[src/rtl/svreal_alu_sched_if.sv]
// svreal_alu_sched_if
//   Bundles the request and response handshakes of the shared fixed-point
//   arithmetic scheduler.
//   master modport: requester/consumer side (drives requests, rsp_ready)
//   slave modport : scheduler side (drives req_ready and the response)
//   req_valid/req_ready  per-requester handshake, one bit per requester
//   req_op/req_a/req_b   packed per-requester opcode and signed operands
//   rsp_valid/rsp_ready  response handshake
//   rsp_id/rsp_data/rsp_ovf  requester index, result code, saturation/illegal flag
interface svreal_alu_sched_if #(
    parameter int N_REQ = 4,
    parameter int WIDTH = 18
);
    localparam int ID_W = $clog2(N_REQ);

    logic [N_REQ-1:0]       req_valid;
    logic [N_REQ-1:0]       req_ready;
    logic [3*N_REQ-1:0]     req_op;
    logic [WIDTH*N_REQ-1:0] req_a;
    logic [WIDTH*N_REQ-1:0] req_b;
    logic                   rsp_valid;
    logic                   rsp_ready;
    logic [ID_W-1:0]        rsp_id;
    logic [WIDTH-1:0]       rsp_data;
    logic                   rsp_ovf;

    modport master (
        output req_valid, req_op, req_a, req_b, rsp_ready,
        input  req_ready, rsp_valid, rsp_id, rsp_data, rsp_ovf
    );

    modport slave (
        input  req_valid, req_op, req_a, req_b, rsp_ready,
        output req_ready, rsp_valid, rsp_id, rsp_data, rsp_ovf
    );
endinterface

[src/rtl/svreal_alu_sched.sv]
// svreal_alu_sched
//   Shares one fixed-point arithmetic unit (add/sub/mul/min/max/neg) among
//   N_REQ requesters. A round-robin arbiter picks one request in IDLE, the
//   op runs through PIPE register stages in EXEC, and the result is offered
//   on the response port in RESP until consumed. One op in flight at a time.
//   Ports:
//     clk   clock, all state on rising edge
//     rst   synchronous reset, active-high
//     bus   svreal_alu_sched_if slave modport (request/response handshakes)
//     busy  high whenever the FSM is not in IDLE
module svreal_alu_sched #(
    parameter int N_REQ    = 4,
    parameter int WIDTH    = 18,
    parameter int EXPONENT = -10,
    parameter int PIPE     = 2
) (
    input  logic              clk,
    input  logic              rst,
    svreal_alu_sched_if.slave bus,
    output logic              busy
);
    localparam int ID_W  = $clog2(N_REQ);
    localparam int CNT_W = $clog2(PIPE + 1);
    localparam int W2    = 2 * WIDTH;
    localparam int SHIFT = -EXPONENT;

    localparam logic [1:0] S_IDLE = 2'd0;
    localparam logic [1:0] S_EXEC = 2'd1;
    localparam logic [1:0] S_RESP = 2'd2;

    localparam logic [WIDTH-1:0] MAX_CODE = {1'b0, {(WIDTH-1){1'b1}}};
    localparam logic [WIDTH-1:0] MIN_CODE = {1'b1, {(WIDTH-1){1'b0}}};
    localparam logic signed [W2-1:0] MAX_W = {{(W2-WIDTH+1){1'b0}}, {(WIDTH-1){1'b1}}};
    localparam logic signed [W2-1:0] MIN_W = ~MAX_W;

    logic [1:0]       state;
    logic [ID_W-1:0]  rr_ptr;
    logic [ID_W-1:0]  id_q;
    logic [CNT_W-1:0] cnt;
    logic [WIDTH-1:0] pipe_data [PIPE];
    logic             pipe_ovf  [PIPE];

    logic             grant_found;
    logic [ID_W-1:0]  grant_idx;
    logic [ID_W-1:0]  cand;
    logic             accept;

    logic [2:0]        g_op;
    logic [WIDTH-1:0]  g_a;
    logic [WIDTH-1:0]  g_b;
    logic [WIDTH:0]    sum_ext;
    logic signed [W2-1:0] prod;
    logic signed [W2-1:0] prod_sh;
    logic signed [W2-1:0] wide;
    logic              b_lt_a;
    logic              illegal;
    logic [WIDTH-1:0]  alu_data;
    logic              alu_ovf;

    function automatic logic signed [W2-1:0] sext1(input logic [WIDTH:0] v);
        return {{(W2-WIDTH-1){v[WIDTH]}}, v};
    endfunction

    // Round-robin search starting at rr_ptr; first valid requester wins.
    always_comb begin
        grant_found = 1'b0;
        grant_idx   = '0;
        cand        = '0;
        for (int k = 0; k < N_REQ; k++) begin
            cand = ID_W'((int'(rr_ptr) + k) % N_REQ);
            if (!grant_found && bus.req_valid[cand]) begin
                grant_found = 1'b1;
                grant_idx   = cand;
            end
        end
    end

    // Grant is suppressed while rst is high so a requester never sees an
    // acceptance that the reset would immediately discard.
    assign accept = (state == S_IDLE) && grant_found && !rst;

    always_comb begin
        bus.req_ready = '0;
        if (accept) begin
            bus.req_ready[grant_idx] = 1'b1;
        end
    end

    // The first pipeline stage computes straight from the granted request's
    // operands, so the operand capture and stage 0 are the same register.
    always_comb begin
        g_op    = bus.req_op[3*grant_idx +: 3];
        g_a     = bus.req_a[WIDTH*grant_idx +: WIDTH];
        g_b     = bus.req_b[WIDTH*grant_idx +: WIDTH];
        sum_ext = '0;
        prod    = $signed({{WIDTH{g_a[WIDTH-1]}}, g_a}) * $signed({{WIDTH{g_b[WIDTH-1]}}, g_b});
        prod_sh = prod >>> SHIFT;
        b_lt_a  = $signed(g_b) < $signed(g_a);
        illegal = g_op[2] & g_op[1];
        wide    = '0;
        case (g_op)
            3'd0: begin
                sum_ext = {g_a[WIDTH-1], g_a} + {g_b[WIDTH-1], g_b};
                wide    = sext1(sum_ext);
            end
            3'd1: begin
                sum_ext = {g_a[WIDTH-1], g_a} - {g_b[WIDTH-1], g_b};
                wide    = sext1(sum_ext);
            end
            3'd2: wide = prod_sh;
            3'd3: wide = b_lt_a ? sext1({g_b[WIDTH-1], g_b}) : sext1({g_a[WIDTH-1], g_a});
            3'd4: wide = (!b_lt_a && (g_b != g_a)) ? sext1({g_b[WIDTH-1], g_b})
                                                   : sext1({g_a[WIDTH-1], g_a});
            3'd5: begin
                sum_ext = '0 - {g_a[WIDTH-1], g_a};
                wide    = sext1(sum_ext);
            end
            default: wide = '0;
        endcase

        if (illegal) begin
            alu_data = '0;
            alu_ovf  = 1'b1;
        end else if (wide > MAX_W) begin
            alu_data = MAX_CODE;
            alu_ovf  = 1'b1;
        end else if (wide < MIN_W) begin
            alu_data = MIN_CODE;
            alu_ovf  = 1'b1;
        end else begin
            alu_data = wide[WIDTH-1:0];
            alu_ovf  = 1'b0;
        end
    end

    // Results advance one stage per cycle; only stage 0 is gated by accept.
    always_ff @(posedge clk) begin
        if (rst) begin
            for (int i = 0; i < PIPE; i++) begin
                pipe_data[i] <= '0;
                pipe_ovf[i]  <= 1'b0;
            end
        end else begin
            if (accept) begin
                pipe_data[0] <= alu_data;
                pipe_ovf[0]  <= alu_ovf;
            end
            for (int i = 1; i < PIPE; i++) begin
                pipe_data[i] <= pipe_data[i-1];
                pipe_ovf[i]  <= pipe_ovf[i-1];
            end
        end
    end

    // Single-issue sequencer: IDLE -> EXEC (PIPE cycles) -> RESP -> IDLE.
    always_ff @(posedge clk) begin
        if (rst) begin
            state        <= S_IDLE;
            rr_ptr       <= '0;
            id_q         <= '0;
            cnt          <= '0;
            bus.rsp_id   <= '0;
            bus.rsp_data <= '0;
            bus.rsp_ovf  <= 1'b0;
        end else begin
            case (state)
                S_IDLE: begin
                    if (grant_found) begin
                        id_q   <= grant_idx;
                        rr_ptr <= (grant_idx == ID_W'(N_REQ - 1)) ? '0 : grant_idx + ID_W'(1);
                        cnt    <= CNT_W'(PIPE);
                        state  <= S_EXEC;
                    end
                end
                S_EXEC: begin
                    if (cnt == CNT_W'(1)) begin
                        bus.rsp_id   <= id_q;
                        bus.rsp_data <= pipe_data[PIPE-1];
                        bus.rsp_ovf  <= pipe_ovf[PIPE-1];
                        state        <= S_RESP;
                    end else begin
                        cnt <= cnt - CNT_W'(1);
                    end
                end
                S_RESP: begin
                    if (bus.rsp_ready) begin
                        state <= S_IDLE;
                    end
                end
                default: state <= S_IDLE;
            endcase
        end
    end

    assign bus.rsp_valid = (state == S_RESP);
    assign busy          = (state != S_IDLE);

endmodule

[src/flat_wrapper.sv]
// flat-port wrapper written by rule: the top's interface ports become plain ports
module svreal_alu_sched_flat 
#(
    parameter int N_REQ    = 4,
    parameter int WIDTH    = 18,
    parameter int EXPONENT = -10,
    parameter int PIPE     = 2
)
  (clk, rst, busy, bus_req_valid, bus_req_op, bus_req_a, bus_req_b, bus_rsp_ready, bus_req_ready, bus_rsp_valid, bus_rsp_id, bus_rsp_data, bus_rsp_ovf);
  svreal_alu_sched_if #(.N_REQ(N_REQ), .WIDTH(WIDTH)) bus_i ();
  input  logic clk;
  input  logic rst;
  output logic busy;
  input wire logic [$bits(bus_i.req_valid)-1:0] bus_req_valid;
  input wire logic [$bits(bus_i.req_op)-1:0] bus_req_op;
  input wire logic [$bits(bus_i.req_a)-1:0] bus_req_a;
  input wire logic [$bits(bus_i.req_b)-1:0] bus_req_b;
  input wire logic [$bits(bus_i.rsp_ready)-1:0] bus_rsp_ready;
  output wire logic [$bits(bus_i.req_ready)-1:0] bus_req_ready;
  output wire logic [$bits(bus_i.rsp_valid)-1:0] bus_rsp_valid;
  output wire logic [$bits(bus_i.rsp_id)-1:0] bus_rsp_id;
  output wire logic [$bits(bus_i.rsp_data)-1:0] bus_rsp_data;
  output wire logic [$bits(bus_i.rsp_ovf)-1:0] bus_rsp_ovf;
  assign bus_i.req_valid = bus_req_valid;
  assign bus_i.req_op = bus_req_op;
  assign bus_i.req_a = bus_req_a;
  assign bus_i.req_b = bus_req_b;
  assign bus_i.rsp_ready = bus_rsp_ready;
  assign bus_req_ready = bus_i.req_ready;
  assign bus_rsp_valid = bus_i.rsp_valid;
  assign bus_rsp_id = bus_i.rsp_id;
  assign bus_rsp_data = bus_i.rsp_data;
  assign bus_rsp_ovf = bus_i.rsp_ovf;
  svreal_alu_sched #(.N_REQ(N_REQ), .WIDTH(WIDTH), .EXPONENT(EXPONENT), .PIPE(PIPE)) u_core (.clk(clk), .rst(rst), .bus(bus_i), .busy(busy));
endmodule
[config.mk]
export PLATFORM = ihp-sg13g2
export DESIGN_NAME = svreal_alu_sched_flat
export DESIGN_NICKNAME = d
export VERILOG_FILES = /design/src/rtl/svreal_alu_sched_if.sv /design/src/rtl/svreal_alu_sched.sv /design/src/flat_wrapper.sv
export SDC_FILE = /design/constraint.sdc
export NUM_CORES = 1
export LEC_CHECK = 0
export BUFFER_PORTS_ARGS = -buffer_cell sg13g2_buf_2
export CORE_UTILIZATION = 35
export CTS_CLUSTER_DIAMETER = 120
export CTS_CLUSTER_SIZE = 7
export DETAILED_ROUTE_END_ITERATION = 8
export SLEW_MARGIN = 40
export SYNTH_ARGS = -nofsm -noshare
export SYNTH_HDL_FRONTEND = slang
export SYNTH_SLANG_ARGS = --single-unit
[constraint.sdc]
create_clock -name clk -period 17.6 [get_ports clk]
set_clock_uncertainty 0.15 [all_clocks]
set_input_delay 1.76 -clock clk [delete_from_list [all_inputs] [get_ports clk]]
set_output_delay 1.76 -clock clk [all_outputs]
set_load 0.1 [all_outputs]
==> out/summary.txt, run 1 <==
IO Pins = 190
most frequent cells in the layout = 624 x nand2_1, 481 x xnor2_1, 350 x o21ai_1
Final Cycle Share = 53.5%
clk slew on worst S/H paths = 0.02 ns
post-CTS resize count = 0
CTS tree = done
Inserted Clock Buffers = 17
Setup crit end kind = flop
port bufs = 189
Max Cap Viol = 0
postcts setup bufs = 0
clock sink count = 67
Netlist cell types = 39
Placed Cells = 3951
GRT Util Overall = 8.92%
vias per cell = 6.43
cell area after synthesis = 43500 um^2
Final Non-Filler Cells = 3981
post-synth top area share = 16.1%
die span in x = 387 um
worst-margin pin slew = 0.978 ns
DRC errors left = 0
initial antenna violation count = 0
Cell Rows = 92
min cycle time layout = 9.41 ns
Initial DRC Count = 1429
1st-pass router iterations = 7
CP Class = in -> reg
startpoint types = input pin
critical path's largest stage delay = 0.76 ns
Nets = 4133
vias in the first global route = 24800
worst rel slew slack = 61.0%
largest net degree at the start of global routing = 17
Hold WC Path Type = reg -> reg
largest area contributor in the synthesized netlist = xnor2_1
ant diodes = 0
violated checks = max-fanout violations
f_max = 0.106 GHz
H-tree levels = 4
final number of hold-violating endpoints = 0
CTS max path bufs = 2
Setup TNS = 0 ns
RSZ-0062 raised after global routing = no
DP Area = 42900 um^2
status = finished with violations
routed len/inst = 26.8 um
max-fanout violation count = 1
final instance area = 43700 um^2
global-route wire length before repair = 161000 um
sequential area share after synthesis = 7.55%
ANT nets after route = 0
CP required = 17.53 ns
Post-DP HPWL = 92300 um
# Taps = 0
mean post-synth cell area = 11.2 um^2
final wirelength = 107000 um
Crit Path Max Fanout = 8
Slew Limit Fails = 0
Hold-fix buffers, CTS = 0
Clock Latency Late Sink = 0.21 ns
Synth Instances = 3869
FF+latch count, synth = 67
Final GP Congestion = 0.627
Worst Path Arrival = 9.34 ns
most used cell, CP = buf_1
Via Count = 25600
Initial Utilization = 35.5%
largest cells by area after synthesis = xnor2_1 16%, nand2_1 10%, dfrbpq_1 7.5%
final design utilization = 35.7%
Ys Warns = 1
GR Overflow Total = 0
Finish-stage setup viols = 0
Slowest-stage cell, CP = a221oi_1
# fillers = 8331
Root Driver = buf_16
die area = 150000 um^2
share of layout cells above drive strength 1 = 5.73%
Area Overhead vs Synth = 0.513%
most common cell after layout, fill and taps aside = nand2_1
Core Area = 122000 um^2
die height = 387 um
## cell type report
type                       instances  area (um^2)  area share (%)
timing repair buffer             444         3570            8.16
inverter                         127          691            1.58
clock inverter                    13         70.8           0.162
clock buffer                      17          771            1.76
tie                               67          486            1.11
sequential                        67         3280            7.51
multi-input combinational       3246        34800            79.7
## synth_stat cells
cell type  instances
a21o_1           116
a21oi_1          265
a21oi_2            7
a221oi_1          69
a22oi_1          127
and2_1            66
and3_1            28
and4_1            11
buf_1            237
buf_16             3
buf_2             69
buf_4             69
buf_8             50
dfrbpq_1          67
inv_1            127
mux2_1            29
mux4_1            48
nand2_1          624
nand2_2            7
nand2b_1          86
nand2b_2           1
nand3_1           72
nand3b_1          15
nand4_1           95
nor2_1           280
nor2_2             3
nor2b_1           72
nor2b_2            2
nor3_1            54
nor3_2             1
nor4_1            25
nor4_2             1
o21ai_1          350
or2_1             82
or3_1             24
or4_1              2
tiehi              1
xnor2_1          481
xor2_1           203
## cell families after synthesis
logic type,synth area share [%]
simple gates,29.9
compound gates,21.9
xor+xnor,22.8
buf+inv,12.3
mux,5.42
flops,7.55
other cells,0.0167
## through the flow
step	hold slack (ns)	worst slack (ns)
global route	0.131	7.59
floorplan	0.0987	10.76
global placement	0.114	8.19
finish	0.124	8.19
CTS	0.125	8.26
detailed placement	0.117	8.03
## worst max-delay path: cells and delay by family
family | cells | cell delay, ns
buf+inv | 6 | 1.25
xor+xnor | 4 | 0.82
mux | 1 | 0.36
simple gates | 14 | 2.70
compound gates | 11 | 2.43
## registers in the layout (all words and copies together) (netlist names)
name	cells
u_core.bus.rsp_data	18
u_core.bus.rsp_id	2
u_core.bus.rsp_ovf	1
u_core.cnt	2
u_core.id_q	2
u_core.pipe_data	36
u_core.pipe_ovf	2
u_core.rr_ptr	2
u_core.state	2
## layer usage
layer,vias to the layer above,GRT usage (%),routed length [um],part of all wire (%)
Metal3,711,16.5,53300,50
Metal5,-,0,69,0.065
Metal2,11700,19.2,48700,46
Metal1,13200,-,-,-
Metal4,14,0.0836,4600,4.3
## path summary, 6_finish.rpt
kind                                              start                                   end  slack (ns)  cells past startpoint
setup / recovery                       bus_req_valid[2]  u_core.pipe_data[0][4]$_SDFFCE_PP0P_        8.19                     36
hold / removal    u_core.pipe_data[0][10]$_SDFFCE_PP0P_    u_core.pipe_data[1][10]$_SDFF_PN0_        0.12                      1
setup reg to reg          u_core.rr_ptr[1]$_SDFFE_PP0P_  u_core.pipe_data[0][4]$_SDFFCE_PP0P_        9.54                     35
hold reg to reg   u_core.pipe_data[0][10]$_SDFFCE_PP0P_    u_core.pipe_data[1][10]$_SDFF_PN0_        0.12                      1
Power of run 1 is left out: the tool's default activity adds up to more than one toggle a clock period on the data nets, which glitch-free logic cannot reach.
==> run 2, diff against run 1 <==
Clock period 17.6 ns to 9.2 ns, I/O delays scaled along.
==> run 2 against run 1 <==
Against the previous run:
- the run still ends with max-fanout violations unresolved
- cell count increased by 0.20%
- routed wire length decreased by 0.25%
- critical endpoint is now u_core.pipe_data[0][5]$_SDFFCE_PP0P_
- utilization increased by 0.056 points
- critical path type unchanged
- design area increased by 0.16%
- global-route usage about the same
- first-iteration DRC count increased by 4.3%
==> out/summary.txt, run 2 (synthesis results as in run 1) <==
min cycle time layout = 7.91 ns
largest net degree at the start of global routing = 17
Min Hold Slack = 0.122 ns
total area of sequential cells = 3280 um^2
Setup crit end kind = flop
die height = 387 um
post-CTS resize count = 0
Largest register FFs = 36
Final GP Congestion = 0.613
Max Cap Viol = 0
Cell Rows = 92
Post-DP HPWL = 91600 um
share of layout cells above drive strength 1 = 5.79%
Hold WC Path Type = reg -> reg
area of the multi-input gates = 34800 um^2
CTS max path bufs = 2
Slew Limit Fails = 0
initial antenna violation count = 0
Area Overhead vs Synth = 0.672%
Initial Utilization = 35.5%
vias per cell = 6.44
most used cell, CP = buf_1
Root Driver = buf_16
CTS tree = done
Finish-stage setup viols = 0
ANT nets after route = 0
Worst Path Arrival = 7.84 ns
Setup TNS = 0 ns
CP top delay family = compound AO/OA/AOI/OAI gates
most common cell after layout, fill and taps aside = nand2_1
Inserted Clock Buffers = 17
Nets = 4141
critical path's largest stage delay = 0.42 ns
RSZ-0062 raised after global routing = no
Final Cycle Share = 86.0%
Slowest-stage cell, CP = a221oi_1
Via Count = 25700
worst rel slew slack = 77.3%
final instance area = 43800 um^2
Crit Path Max Fanout = 8
port bufs = 189
H-tree levels = 4
die span in x = 387 um
DP Area = 42900 um^2
max-fanout violation count = 1
global-route wire length before repair = 161000 um
final wirelength = 106000 um
Clock Latency Late Sink = 0.21 ns
die area = 150000 um^2
Core Area = 122000 um^2
ant diodes = 0
CP required = 9.13 ns
most frequent cells in the layout = 624 x nand2_1, 481 x xnor2_1, 350 x o21ai_1
CP Class = in -> reg
largest registers = u_core.pipe_data x36, u_core.bus.rsp_data x18
final number of hold-violating endpoints = 0
f_max = 0.126 GHz
vias in the first global route = 25000
clk slew on worst S/H paths = 0.02 ns
# fillers = 8273
DRC errors left = 0
1st-pass router iterations = 5
violated checks = max-fanout violations
startpoint types = input pin
routed len/inst = 26.7 um
status = finished with violations
Hold-fix buffers, CTS = 0
IO Pins = 190
# Taps = 0
Initial DRC Count = 1490
GR Overflow Total = 0
Top reg by flops = u_core.pipe_data
clock sink count = 67
postcts setup bufs = 0
Buf/Inv on CP = 8
worst-margin pin slew = 0.570 ns
GRT Util Overall = 8.88%
==> run 2: metrics by stage <==
step           worst slack [ns]  util, %  cells
2_1_floorplan              3.20        -   3935
3_3_place_gp               1.23     35.1   3959
3_5_place_dp               1.12     35.1   3959
4_1_cts                    1.35     35.8   3989
5_1_grt                   0.668     35.8   3989
6_report                   1.29     35.8   3989
==> run 2: worst paths after layout <==
kind                                                              to                                 start  cells past startpoint  slack [ns]
worst max-delay path            u_core.pipe_data[0][5]$_SDFFCE_PP0P_                      bus_req_valid[2]                     39        1.29
worst min-delay path               u_core.pipe_data[1][8]$_SDFF_PN0_  u_core.pipe_data[0][8]$_SDFFCE_PP0P_                      1        0.12
worst max register to register  u_core.pipe_data[0][5]$_SDFFCE_PP0P_         u_core.rr_ptr[0]$_SDFFE_PP0P_                     38        1.78
worst min register to register     u_core.pipe_data[1][8]$_SDFF_PN0_  u_core.pipe_data[0][8]$_SDFFCE_PP0P_                      1        0.12
==> run 2: routing by layer <==
layer   wire (um)  global-route usage [%]  vias up
Metal4       4770                  0.0697       17
Metal2      48000                    19.2    11700
Metal1          -                       -    13200
Metal3      53500                    16.4      769
Metal5        151                       0        -
==> run 2: cell type report <==
class / count / share of cell area (%)
Inverter: 127 / 1.58
Sequential cell: 67 / 7.50
Timing Repair Buffer: 452 / 8.30
Tie cell: 67 / 1.11
Clock inverter: 13 / 0.162
Multi-Input combinational cell: 3246 / 79.6
Clock buffer: 17 / 1.76
Power of run 2 is left out for the same reason.
==> run 3, diff against run 2 <==
Settings changed: CORE_UTILIZATION 35 to 45.
==> run 3 against run 2 <==
Against the previous run:
- the flow still finishes with violations (max-fanout violations)
- fmax is 0.46% higher
- count of clock-buffer cells in the layout stayed put
- first-iteration DRC count is 1.6% lower
- critical path depth is 2 lower
- global-route usage is 1.9 points higher
- setup slack better by 0.036 ns
- critical path type unchanged
==> out/summary.txt, run 3 (synthesis results as in run 1) <==
Slew Limit Fails = 0
total area of sequential cells = 3280 um^2
largest net degree at the start of global routing = 17
Setup crit end kind = flop
Critical R2R Launch = u_core.rr_ptr[1]$_SDFFE_PP0P_
Setup TNS = 0 ns
clk slew on worst S/H paths = 0.02 ns
post-CTS resize count = 0
clock sink count = 67
Clock Latency Late Sink = 0.21 ns
min cycle time layout = 7.88 ns
vias in the first global route = 24900
Initial DRC Count = 1466
Slowest-stage cell, CP = a221oi_1
Area Overhead vs Synth = 0.655%
CTS max path bufs = 2
DP Area = 42900 um^2
global-route wire length before repair = 158000 um
1st-pass router iterations = 5
GR Overflow Total = 0
final setup margin = 1.32 ns
die span in x = 346 um
H-tree levels = 4
Cell Rows = 81
Hold-fix buffers, CTS = 0
critical path's largest stage delay = 0.46 ns
Worst R2R Setup Slack = 1.87 ns
max-fanout violation count = 1
WHS Endpoint = u_core.pipe_data[1][15]$_SDFF_PN0_
vias per cell = 6.45
f_max = 0.127 GHz
Max Cap Viol = 0
hold-critical path depth = 1
# Taps = 0
ANT nets after route = 0
Final GP Congestion = 0.620
CTS tree = done
CP Class = in -> reg
Largest register FFs = 36
Via Count = 25700
most common cell after layout, fill and taps aside = nand2_1
status = finished with violations
IO Pins = 190
worst rel slew slack = 75.1%
postcts setup bufs = 0
largest registers = u_core.pipe_data x36, u_core.bus.rsp_data x18
die height = 346 um
GRT Util Overall = 10.8%
Crit Path Max Fanout = 8
most frequent cells in the layout = 624 x nand2_1, 481 x xnor2_1, 350 x o21ai_1
final instance area = 43800 um^2
# fillers = 6115
Finish-stage setup viols = 0
most used cell, CP = a22oi_1
Crit Reg-Reg Endpoint = u_core.pipe_data[0][7]$_SDFFCE_PP0P_
share of layout cells above drive strength 1 = 5.87%
Reg2Reg Depth = 36
area of the multi-input gates = 34800 um^2
port bufs = 189
Core Area = 95100 um^2
startpoint types = input pin
Nets = 4140
Inserted Clock Buffers = 17
die area = 120000 um^2
initial antenna violation count = 0
routed len/inst = 25.9 um
Initial Utilization = 45.7%
Hold WC Path Type = reg -> reg
pre-CTS setup slack = 1.06 ns
Post-DP HPWL = 88500 um
hold path startpoint = u_core.pipe_data[0][15]$_SDFFCE_PP0P_
ant diodes = 0
RSZ-0062 raised after global routing = no
CP required = 9.12 ns
worst-margin pin slew = 0.625 ns
Top reg by flops = u_core.pipe_data
Worst Path Arrival = 7.80 ns
final wirelength = 103000 um
Final Cycle Share = 85.6%
DRC errors left = 0
final design utilization = 46.0%
final number of hold-violating endpoints = 0
violated checks = max-fanout violations
Root Driver = buf_16
-- run 3: worst max path at each step --
stage                      from                                    to  slack, ns  depth (start not counted)
2_1_floorplan  bus_req_valid[2]  u_core.pipe_data[0][7]$_SDFFCE_PP0P_       3.20                         42
3_3_place_gp   bus_req_valid[2]  u_core.pipe_data[0][2]$_SDFFCE_PP0P_       1.12                         36
3_5_place_dp   bus_req_valid[2]  u_core.pipe_data[0][0]$_SDFFCE_PP0P_       1.06                         36
4_1_cts        bus_req_valid[2]  u_core.pipe_data[0][0]$_SDFFCE_PP0P_       1.29                         36
5_1_grt        bus_req_valid[2]  u_core.pipe_data[0][7]$_SDFFCE_PP0P_       0.71                         37
6_report       bus_req_valid[2]  u_core.pipe_data[0][7]$_SDFFCE_PP0P_       1.32                         37
-- run 3: metrics by stage --
stage	instances	hold slack, ns
after global routing	3988	0.118
final	3988	0.117
after floorplan	3935	0.0987
after detailed placement	3958	0.118
after CTS	3988	0.118
after global placement	3958	0.109
-- run 3: area by class of cell --
class                      count  share of cell area (%)
multi-input combinational   3246                    79.6
tie                           67                    1.11
clock inverter                13                   0.162
clock buffer                  17                    1.76
inverter                     127                    1.58
sequential                    67                    7.50
timing repair buffer         451                    8.29
-- run 3: routing by layer --
metal	share of wire [%]	GRT usage, %	wire length (um)	vias to the layer above
Metal3	49	19.4	50600	735
Metal5	0.27	0.0396	277	-
Metal1	-	-	-	13200
Metal2	46	24.0	47300	11800
Metal4	5.0	0.207	5190	21
-- run 3: worst max-delay path: cells and delay by family --
kind / cells / cell delay, ns
AOI/OAI and AO/OA: 14 / 2.68
and+or+nand+nor: 13 / 2.34
buffers and inverters: 6 / 1.07
xor gates and xnor gates: 3 / 0.54
muxes: 1 / 0.28
Power of run 3 is left out for the same reason.
